**config.mk**
```make
export PLATFORM = asap7
export DESIGN_NAME = forward_hazard_unit_flat
export DESIGN_NICKNAME = d
export VERILOG_FILES = /design/src/rtl/forward_hazard_unit_if.sv /design/src/rtl/forward_hazard_unit.sv /design/src/flat_wrapper.sv
export SDC_FILE = /design/constraint.sdc
export NUM_CORES = 1
export LEC_CHECK = 0
export BUFFER_PORTS_ARGS = -buffer_cell BUFx2_ASAP7_75t_R
export CORE_AREA = 1.2 1.2 12.9 7.3
export CORNER = WC
export DETAILED_ROUTE_END_ITERATION = 8
export DIE_AREA = 0 0 14.1 8.5
export GPL_ROUTABILITY_DRIVEN = 0
export PLACE_DENSITY = 0.57
export SKIP_CTS_REPAIR_TIMING = 1
export SLEW_MARGIN = 0
export SYNTH_ARGS = -nofsm -noshare
export SYNTH_HDL_FRONTEND = slang
export SYNTH_SLANG_ARGS = --single-unit
export TNS_END_PERCENT = 10
```
**constraint.sdc**
```tcl
# times in ps, capacitances in fF
create_clock -name Clk -period 390 [get_ports Clk]
set_clock_uncertainty 15 [all_clocks]
set_input_delay 39 -clock Clk [delete_from_list [all_inputs] [get_ports Clk]]
set_output_delay 39 -clock Clk [all_outputs]
set_load 2 [all_outputs]
```
**src/rtl/forward_hazard_unit_if.sv**
```systemverilog
// Bundle between the ID/EX pipeline control and the forwarding/hazard unit.
// The pipeline drives the ID-stage fields; the unit returns the mux selects and stall control.
interface forward_hazard_unit_if #(
  parameter int REG_ADDR_W = 5
);
  logic [REG_ADDR_W-1:0] ID_Rs;
  logic [REG_ADDR_W-1:0] ID_Rt;
  logic                  ID_UsesRt;
  logic [REG_ADDR_W-1:0] ID_Dest;
  logic                  ID_RegWrite;
  logic                  ID_MemRead;
  logic                  Flush;
  logic [1:0]            ForwardA;
  logic [1:0]            ForwardB;
  logic                  Stall;
  logic                  Bubble;

  modport master (
    output ID_Rs, ID_Rt, ID_UsesRt, ID_Dest, ID_RegWrite, ID_MemRead, Flush,
    input  ForwardA, ForwardB, Stall, Bubble
  );

  modport slave (
    input  ID_Rs, ID_Rt, ID_UsesRt, ID_Dest, ID_RegWrite, ID_MemRead, Flush,
    output ForwardA, ForwardB, Stall, Bubble
  );
endinterface

```
**src/rtl/forward_hazard_unit.sv**
```systemverilog
// EX-stage operand forwarding selects and load-use stall detection, driven from
// shadow copies of the destination/writeback info held in ID/EX, EX/MEM and MEM/WB.
module forward_hazard_unit #(
  parameter int REG_ADDR_W = 5
) (
  input  logic                 Clk,
  input  logic                 Rst,
  forward_hazard_unit_if.slave hz
);

  logic [REG_ADDR_W-1:0] r_ex_rs;
  logic [REG_ADDR_W-1:0] r_ex_rt;
  logic [REG_ADDR_W-1:0] r_ex_dest;
  logic                  r_ex_regwrite;
  logic                  r_ex_memread;
  logic [REG_ADDR_W-1:0] r_mem_dest;
  logic                  r_mem_regwrite;
  logic [REG_ADDR_W-1:0] r_wb_dest;
  logic                  r_wb_regwrite;

  logic w_hazard;
  logic w_bubble;
  logic w_mem_valid;
  logic w_wb_valid;

  // A register-0 destination is never a real producer.
  assign w_mem_valid = r_mem_regwrite && (r_mem_dest != '0);
  assign w_wb_valid  = r_wb_regwrite  && (r_wb_dest  != '0);

  assign w_hazard = r_ex_memread && (r_ex_dest != '0) &&
                    ((r_ex_dest == hz.ID_Rs) || (hz.ID_UsesRt && (r_ex_dest == hz.ID_Rt)));
  assign w_bubble = w_hazard || hz.Flush;

  assign hz.Stall  = w_hazard && !hz.Flush;
  assign hz.Bubble = w_bubble;

  // Operand 0 is A (rs), operand 1 is B (rt); EX/MEM wins over MEM/WB.
  genvar gi;
  generate
    for (gi = 0; gi < 2; gi++) begin : g_fwd
      logic [REG_ADDR_W-1:0] w_src;
      logic [1:0]            w_sel;

      assign w_src = (gi == 0) ? r_ex_rs : r_ex_rt;

      always_comb begin
        w_sel = 2'b00;
        if (w_mem_valid && (r_mem_dest == w_src)) begin
          w_sel = 2'b10;
        end else if (w_wb_valid && (r_wb_dest == w_src)) begin
          w_sel = 2'b01;
        end
      end
    end
  endgenerate

  assign hz.ForwardA = g_fwd[0].w_sel;
  assign hz.ForwardB = g_fwd[1].w_sel;

  always_ff @(posedge Clk or negedge Rst) begin
    if (!Rst) begin
      r_ex_rs        <= '0;
      r_ex_rt        <= '0;
      r_ex_dest      <= '0;
      r_ex_regwrite  <= 1'b0;
      r_ex_memread   <= 1'b0;
      r_mem_dest     <= '0;
      r_mem_regwrite <= 1'b0;
      r_wb_dest      <= '0;
      r_wb_regwrite  <= 1'b0;
    end else begin
      r_wb_dest      <= r_mem_dest;
      r_wb_regwrite  <= r_mem_regwrite;
      r_mem_dest     <= r_ex_dest;
      r_mem_regwrite <= r_ex_regwrite;
      if (w_bubble) begin
        r_ex_rs       <= '0;
        r_ex_rt       <= '0;
        r_ex_dest     <= '0;
        r_ex_regwrite <= 1'b0;
        r_ex_memread  <= 1'b0;
      end else begin
        r_ex_rs       <= hz.ID_Rs;
        r_ex_rt       <= hz.ID_Rt;
        r_ex_dest     <= hz.ID_Dest;
        r_ex_regwrite <= hz.ID_RegWrite;
        r_ex_memread  <= hz.ID_MemRead;
      end
    end
  end

endmodule

```
**src/flat_wrapper.sv**
```systemverilog
// flat-port wrapper written by rule: the top's interface ports become plain ports
module forward_hazard_unit_flat 
#(
  parameter int REG_ADDR_W = 5
)
  (Clk, Rst, hz_ID_Rs, hz_ID_Rt, hz_ID_UsesRt, hz_ID_Dest, hz_ID_RegWrite, hz_ID_MemRead, hz_Flush, hz_ForwardA, hz_ForwardB, hz_Stall, hz_Bubble);
  forward_hazard_unit_if #(.REG_ADDR_W(REG_ADDR_W)) hz_i ();
  input  logic Clk;
  input  logic Rst;
  input wire logic [$bits(hz_i.ID_Rs)-1:0] hz_ID_Rs;
  input wire logic [$bits(hz_i.ID_Rt)-1:0] hz_ID_Rt;
  input wire logic [$bits(hz_i.ID_UsesRt)-1:0] hz_ID_UsesRt;
  input wire logic [$bits(hz_i.ID_Dest)-1:0] hz_ID_Dest;
  input wire logic [$bits(hz_i.ID_RegWrite)-1:0] hz_ID_RegWrite;
  input wire logic [$bits(hz_i.ID_MemRead)-1:0] hz_ID_MemRead;
  input wire logic [$bits(hz_i.Flush)-1:0] hz_Flush;
  output wire logic [$bits(hz_i.ForwardA)-1:0] hz_ForwardA;
  output wire logic [$bits(hz_i.ForwardB)-1:0] hz_ForwardB;
  output wire logic [$bits(hz_i.Stall)-1:0] hz_Stall;
  output wire logic [$bits(hz_i.Bubble)-1:0] hz_Bubble;
  assign hz_i.ID_Rs = hz_ID_Rs;
  assign hz_i.ID_Rt = hz_ID_Rt;
  assign hz_i.ID_UsesRt = hz_ID_UsesRt;
  assign hz_i.ID_Dest = hz_ID_Dest;
  assign hz_i.ID_RegWrite = hz_ID_RegWrite;
  assign hz_i.ID_MemRead = hz_ID_MemRead;
  assign hz_i.Flush = hz_Flush;
  assign hz_ForwardA = hz_i.ForwardA;
  assign hz_ForwardB = hz_i.ForwardB;
  assign hz_Stall = hz_i.Stall;
  assign hz_Bubble = hz_i.Bubble;
  forward_hazard_unit #(.REG_ADDR_W(REG_ADDR_W)) u_core (.Clk(Clk), .Rst(Rst), .hz(hz_i));
endmodule
```
==> impl_metrics.tcl, run 1 <==
set metrics [dict create \
    status "finished, violations left" \
    violations "hold timing, setup timing" \
    ant_nets 0 \
    fmax_mhz 2080 \
    ys_seq_area_share_pct 47.0 \
    crit_path_end_kind "output pin" \
    cts_tree "built" \
    ios 27 \
    fillers 361 \
    cp_cell_sequence "XNOR2x2 -> OR4x1 -> OA21x2 -> OAI21x1 -> BUFx3" \
    fin_ws_ps -89.9 \
    core_sq_um 69.0 \
    overflow 0 \
    holdWs_ps -0.574 \
    drive_above_1_share_pct 55.6 \
    htreeDepth 2 \
    tightest_slew_ps 191 \
    powerDensity_mw_per_mm2 5150 \
    avgSynthCellArea_sq_um 0.172 \
    r2r_setup_slack_ps -46 \
    layout.cells.non_filler 249 \
    critPathKind "reg -> out" \
    dieHeight_um 8.50 \
    drc 0 \
    cts_buffers 5 \
    leakagePower_nw 260 \
    yosys.cell_types.count 23 \
    rows 22 \
    dp_hpwl_um 315 \
    die_w_um 14.1 \
    drt_iter0_markers 30 \
    clkTransAtPathRegs_ps 29 \
    timing.final.crit_share_pct 123 \
    syn_area_sq_um 23.4 \
    synth_area_leader_cell "DFFASRHQNx1" \
    finalHoldViolCount 3 \
    postRouteWirelength_um 403 \
    layout-area-overhead-vs-synth_pct 22.6 \
    final_common_cell "BUFx2" \
    slowest_stage "DFFASRHQNx1" \
    grt_max_degree 30 \
    timing.slew.headroom_pct 40.2 \
    track_usage_pct 4.38 \
    rsz0062_at_grt "yes" \
    start_kind "register" \
    place_inst 221 \
    yosysWarnings 1 \
    setup_viol 19 \
    start_util_pct 33.9 \
    place_area_sq_um 26.1 \
    clock_latency_ps 77 \
    final_nets 225 \
    grt_pass1_wl_um 616 \
    avgViaCountPerCell 5.49 \
    ys_ff_latch 29 \
    required_ps 336 \
    fp.dieArea_sq_um 120 \
    ys_top_cells_by_area "DFFASRHQNx1, XNOR2x2, OA211x2, BUFx6f, BUFx2" \
    io_buffer_count 26 \
    critPathMaxStageDelay_ps 112 \
    insertedDiodeCount 0 \
    finalMaxSlewViolations 0 \
    yosysTopAreaCellShare_pct 47.0 \
    ir_worst_vdd_v 0.00180 \
    worstPathMaxFanout 8 \
    firstDrtPassIters 2 \
    clock_path_buffers 2 \
    finalCriticalPeriod_ps 480 \
    critPathArrivalTime_ps 426 \
    layout_common_cells "BUFx2, DFFASRHQNx1, TIEHIx1" \
    cts_root_buf "BUFx4" \
    num_vias 1368 \
    worst_hold_path_type "in -> async" \
    first_global_vias 1205 \
    totalNegativeSetupSlack_ps -820 \
    cts.sinks 29 \
    design_area_sq_um 28.7 \
    maxCapViolCount 0 \
    syn_inst 136 \
    wl_per_cell_um 1.62 \
]
[critical path, delay by kind of cell (launching register included)]
family / cells / cell delay (ps)
DFF: 1 / 112
AOI/OAI and AO/OA: 2 / 80
xor gates and xnor gates: 1 / 65
and+or+nand+nor: 1 / 57
buffers and inverters: 1 / 34
[sequential cells by signal, summed over array words and instances, names as in the netlist]
signal,count
u_core.r_wb_dest,5
u_core.r_wb_regwrite,1
u_core.r_ex_dest,5
u_core.g_fwd.w_src,10
u_core.r_mem_regwrite,1
u_core.r_ex_regwrite,1
u_core.r_ex_memread,1
u_core.r_mem_dest,5
[layer usage]
metal / up-vias / track usage, % / wire length (um)
M4: 12 / 2.57 / 34
M3: 52 / 6.62 / 161
M6: 0 / 0 / 0
M5: 0 / 2.01 / 15
M1: 536 / - / -
M2: 768 / 10.5 / 191
M7: - / 0 / 0
[cells by family after synthesis]
group / share of synthesized area [%]
buffers and inverters: 12.9
XOR/XNOR: 20.8
AND/OR/NAND/NOR: 8.35
flip-flops: 47.0
other: 0.187
AO/OA/AOI/OAI: 10.8
[power by group]
part | total, mW | internal, mW | switching [mW]
clock network | 0.0603 | 0.0367 | 0.0236
logic | 0.0315 | 0.0193 | 0.0120
registers | 0.0559 | 0.0520 | 0.00382
total | 0.148 | 0.108 | 0.0394
[worst paths after layout]
check                                          start                       end  depth (start not counted)
worst max register to register   u_core.r_ex_dest[0]  u_core.g_fwd[0].w_src[3]                          6
worst min-delay path                             Rst      u_core.r_wb_regwrite                          2
max in group asynchronous                        Rst       u_core.r_ex_dest[0]                          2
worst min register to register  u_core.r_ex_regwrite     u_core.r_mem_regwrite                          1
worst max-delay path             u_core.r_ex_dest[0]                 hz_Bubble                          5
min in group Clk                         hz_ID_Rs[0]  u_core.g_fwd[0].w_src[0]                          2
[area by class of cell]
cell class / instances / area, sq um / share of cell area [%]
multi-input cells: 71 / 9.35 / 32.6
repair buffers: 55 / 4.21 / 14.7
flip-flops and latches: 29 / 11.0 / 38.4
inverters: 13 / 0.569 / 1.98
clock buffers: 8 / 0.991 / 3.46
tie cells: 29 / 1.27 / 4.43
well taps: 44 / 1.28 / 4.48
[per-stage QoR]
step	util, %	worst slack (ps)	power, mW
final	41.6	-89.9	0.148
after global routing	41.6	-107	0.154
after CTS	39.3	-101	0.146
after detailed placement	37.9	-14.8	0.0858
after global placement	37.9	-12.5	0.0857
after floorplan	-	-29.2	0.0823
[cell usage after synthesis]
| cell | number |
|---|---|
| AND2x2 | 4 |
| AND4x1 | 2 |
| AND4x2 | 1 |
| AND5x1 | 4 |
| AO21x1 | 1 |
| AOI21x1 | 2 |
| BUFx12f | 1 |
| BUFx2 | 12 |
| BUFx6f | 9 |
| DFFASRHQNx1 | 29 |
| INVx1 | 13 |
| NAND2x1 | 3 |
| NOR2x1 | 2 |
| NOR3x1 | 1 |
| OA211x2 | 17 |
| OA21x2 | 1 |
| OAI21x1 | 1 |
| OR4x1 | 1 |
| OR5x1 | 1 |
| TIEHIx1 | 1 |
| XNOR2x1 | 3 |
| XNOR2x2 | 26 |
| XOR2x2 | 1 |
Note: power is estimated with default switching activity, not from simulation.
==> run 2, diff against run 1 <==
Settings changed: PLACE_DENSITY 0.57 to default.
==> impl_metrics.tcl, run 2 (synthesis results as in run 1) <==
set metrics [dict create \
    first_global_vias 1271 \
    status "finished, violations left" \
    timing.slew.headroom_pct 39.8 \
    ios 27 \
    timing.final.crit_share_pct 123 \
    start_kind "register" \
    violations "setup timing" \
    htreeDepth 2 \
    rsz0062_at_grt "yes" \
    track_usage_pct 4.38 \
    firstDrtPassIters 2 \
    cts.sinks 29 \
    dieHeight_um 8.50 \
    maxCapViolCount 0 \
    ir_worst_vdd_v 0.00133 \
    totalNegativeSetupSlack_ps -1115 \
    leakagePower_nw 257 \
    grt_max_degree 30 \
    setup_viol 19 \
    clock_path_buffers 2 \
    dp_hpwl_um 320 \
    largest_reg_flops 10 \
    cts_buffers 5 \
    finalCriticalPeriod_ps 481 \
    required_ps 336 \
    postRouteWirelength_um 409 \
    avgViaCountPerCell 5.49 \
    finalHoldViolCount 0 \
    layout-area-overhead-vs-synth_pct 22.3 \
    core_sq_um 69.0 \
    finalMaxSlewViolations 0 \
    crit_path_end_kind "output pin" \
    insertedDiodeCount 0 \
    clkTransAtPathRegs_ps 30 \
    total_power_mw 0.139 \
    drc 0 \
    final_common_cell "BUFx2" \
    fp.dieArea_sq_um 120 \
    design_area_sq_um 28.6 \
    cts_tree "built" \
    fillers 341 \
    start_util_pct 33.9 \
    io_buffer_count 26 \
    critPathKind "reg -> out" \
    holdWs_ps 0.766 \
    final_nets 227 \
    fmax_mhz 2080 \
    place_area_sq_um 26.3 \
    powerDensity_mw_per_mm2 4850 \
    wl_per_cell_um 1.63 \
    tightest_slew_ps 193 \
    drive_above_1_share_pct 56.0 \
    drt_iter0_markers 45 \
    ant_nets 0 \
    die_w_um 14.1 \
    overflow 0 \
    grt_pass1_wl_um 618 \
    worst_hold_path_type "in -> async" \
    num_vias 1379 \
    clock_latency_ps 77 \
    rows 22 \
    layout_common_cells "BUFx2, DFFASRHQNx1, TIEHIx1" \
    fin_ws_ps -90.7 \
    critPathArrivalTime_ps 427 \
    worstPathMaxFanout 8 \
    cts_root_buf "BUFx4" \
]
-- run 2: changes by cell type in the layout (fill, tap and decap cells not counted), sizes merged --
cell / previous run / this run
BUF: 63 / 64
INV: 13 / 14
-- run 2: worst max-delay path: stages (launching register included) --
cell and delay, ps:
DFFASRHQNx1 110, XNOR2x2 67, OR4x1 59, OA21x2 55, OAI21x1 23, BUFx3 34
-- run 2: area by class of cell --
type | count | area [sq um] | share of cell area (%)
sequential | 29 | 11.0 | 38.4
multi-input combinational | 71 | 9.35 | 32.7
timing repair buffer | 57 | 4.30 | 15.0
tap | 44 | 1.28 | 4.49
tie | 29 | 1.27 | 4.44
clock buffer | 7 | 0.758 | 2.65
inverter | 13 | 0.569 | 1.99
clock inverter | 1 | 0.0729 | 0.255
-- run 2: path summary, 6_finish.rpt --
path | startpoint | endpoint | slack [ps] | cells past startpoint
worst max-delay path | u_core.r_ex_dest[3] | hz_Bubble | -91 | 5
worst min-delay path | Rst | u_core.r_wb_dest[1] | 0.8 | 2
worst max register to register | u_core.r_ex_dest[3] | u_core.g_fwd[0].w_src[2] | -76 | 7
worst min register to register | u_core.r_ex_regwrite | u_core.r_mem_regwrite | 52 | 1
max in group asynchronous | Rst | u_core.r_ex_dest[0] | 315 | 2
min in group Clk | hz_ID_Rs[2] | u_core.g_fwd[0].w_src[2] | 3 | 2
-- run 2: per-layer routing --
layer | part of all wire, % | track usage [%] | wire [um] | up-vias
M7 | 0 | 0 | 0 | -
M6 | 0 | 0 | 0 | 0
M5 | 3.2 | 1.82 | 13 | 0
M4 | 9.8 | 2.77 | 40 | 10
M3 | 41 | 6.84 | 166 | 61
M2 | 46 | 10.3 | 189 | 766
M1 | - | - | - | 542
-- run 2: power by group --
part,internal (mW),switching (mW)
clock network,0.0275,0.0236
registers,0.0520,0.00379
logic,0.0194,0.0121
-- run 2: metrics by stage --
| stage | setup WS (ps) | util (%) | std cells |
|---|---|---|---|
| 6_report | -90.7 | 41.5 | 251 |
| 5_1_grt | -106 | 41.5 | 251 |
| 4_1_cts | -96.7 | 39.3 | 232 |
| 3_5_place_dp | -11.4 | 38.1 | 224 |
| 3_3_place_gp | -13.2 | 38.1 | 224 |
| 2_1_floorplan | -29.2 | - | 164 |
==> run 3, diff against run 2 <==
Settings changed: CTS_BUF_LIST from default to BUFx2_ASAP7_75t_R.
==> impl_metrics.tcl, run 3 (synthesis results as in run 1) <==
set metrics [dict create \
    status "finished, violations left" \
    violations "setup timing" \
    fp.dieArea_sq_um 120 \
    rsz0062_at_grt "yes" \
    critPathKind "reg -> out" \
    drive_above_1_share_pct 57.1 \
    grt_max_degree 30 \
    avgViaCountPerCell 5.41 \
    io_buffer_count 26 \
    insertedDiodeCount 0 \
    cp_cell_sequence "XNOR2x2 -> OR4x1 -> OA21x2 -> OAI21x1 -> BUFx3" \
    layout_common_cells "BUFx2, DFFASRHQNx1, TIEHIx1" \
    cts_tree "built" \
    fmax_mhz 2070 \
    r2r-start "u_core.r_ex_dest[3]" \
    start_kind "register" \
    finalHoldViolCount 0 \
    rr_worst_depth 7 \
    clock_latency_ps 75 \
    required_ps 336 \
    timing.final.crit_share_pct 124 \
    ir_worst_vdd_v 0.00122 \
    first_global_vias 1267 \
    place_area_sq_um 26.3 \
    p_int_mw 0.0851 \
    timing.slew.headroom_pct 42.1 \
    wl_per_cell_um 1.60 \
    wl_m2_um 195 \
    overflow 0 \
    dpl_worst_slack_ps -11.4 \
    grt_pass1_wl_um 616 \
    cts_buffers 5 \
    route.m4.wl_um 36 \
    fin_ws_ps -93.7 \
    clockPowerShare_pct 29.8 \
    cts_root_buf "BUFx2" \
    p_comb_share_pct 25.8 \
    htreeDepth 2 \
    final_nets 232 \
    die_w_um 14.1 \
    worst_hold_path_type "in -> async" \
    worstPathMaxFanout 8 \
    clkTransAtPathRegs_ps 46 \
    ios 27 \
    drt_iter0_markers 67 \
    powerDensity_mw_per_mm2 4360 \
    start_util_pct 33.9 \
    drc 0 \
    maxCapViolCount 0 \
    setup_viol 19 \
    wl_m3_um 164 \
    slowest_stage "DFFASRHQNx1" \
    total_power_mw 0.125 \
    finalMaxSlewViolations 0 \
    critPathArrivalTime_ps 430 \
    clock_path_buffers 2 \
    seqPwrFrac_pct 44.4 \
    layout-area-overhead-vs-synth_pct 22.7 \
    dieHeight_um 8.50 \
    postRouteWirelength_um 409 \
    leakagePower_nw 256 \
    cts.sinks 29 \
    firstDrtPassIters 2 \
    dp_hpwl_um 320 \
    r2r_setup_slack_ps -80 \
    design_area_sq_um 28.7 \
    crit_path_end_kind "output pin" \
    tightest_slew_ps 185 \
    largest_reg_flops 10 \
    totalNegativeSetupSlack_ps -1155 \
    finalCriticalPeriod_ps 484 \
    swShare_pct 31.8 \
    final_common_cell "BUFx2" \
    r2r_end "u_core.g_fwd[1].w_src[1]" \
    core_sq_um 69.0 \
    track_usage_pct 4.38 \
    num_vias 1385 \
    ant_nets 0 \
    critPathMaxStageDelay_ps 115 \
    rows 22 \
    holdWs_ps 19.1 \
    p_sw_mw 0.0397 \
]
==> run 3: power groups by stage <==
stage	clock (mW)	combinational (mW)	sequential, mW
4_1_cts	0.0382	0.0290	0.0557
2_1_floorplan	0	0.0257	0.0566
6_report	0.0373	0.0323	0.0556
3_3_place_gp	0	0.0289	0.0571
3_5_place_dp	0	0.0290	0.0572
5_1_grt	0.0410	0.0341	0.0560
==> run 3: per-layer routing <==
metal | share of wire [%] | GRT usage [%]
M2 | 48 | 10.3
M3 | 40 | 6.73
M4 | 8.8 | 2.77
M5 | 2.9 | 1.93
M6 | 0 | 0
M7 | 0 | 0
==> run 3: final cells by class <==
type / instances / area, sq um
well taps: 44 / 1.28
fillers: 336 / 40.3
inverters: 13 / 0.569
multi-input cells: 71 / 9.35
tie cells: 29 / 1.27
clock buffers: 6 / 0.437
flip-flops and latches: 29 / 11.0
repair buffers: 62 / 4.67
clock inverters: 2 / 0.131
==> run 3: worst max-delay path by stage <==
stage	slack, ps	from	end	cells after the start
detailed placement	-11	u_core.r_ex_dest[0]	u_core.g_fwd[0].w_src[2]	5
floorplan	-29	u_core.r_ex_dest[2]	u_core.g_fwd[1].w_src[0]	7
CTS	-100	u_core.r_ex_dest[3]	hz_Bubble	5
finish	-94	u_core.r_ex_dest[3]	hz_Bubble	5
global route	-112	u_core.r_ex_dest[3]	hz_Stall	5
global placement	-13	u_core.r_ex_dest[0]	u_core.g_fwd[0].w_src[2]	5
==> run 3: per-stage QoR <==
stage	util, %	cells
after CTS	39.0	232
after global placement	38.1	224
after detailed placement	38.1	224
final	41.6	256
after global routing	41.6	256
after floorplan	-	164
==> run 3: worst max-delay path: cells and delay by family, from the launching register on <==
kind	cells	cell delay, ps
AO/OA/AOI/OAI	2	79
flip-flops	1	115
AND/OR/NAND/NOR	1	58
buffers and inverters	1	34
XOR/XNOR	1	66
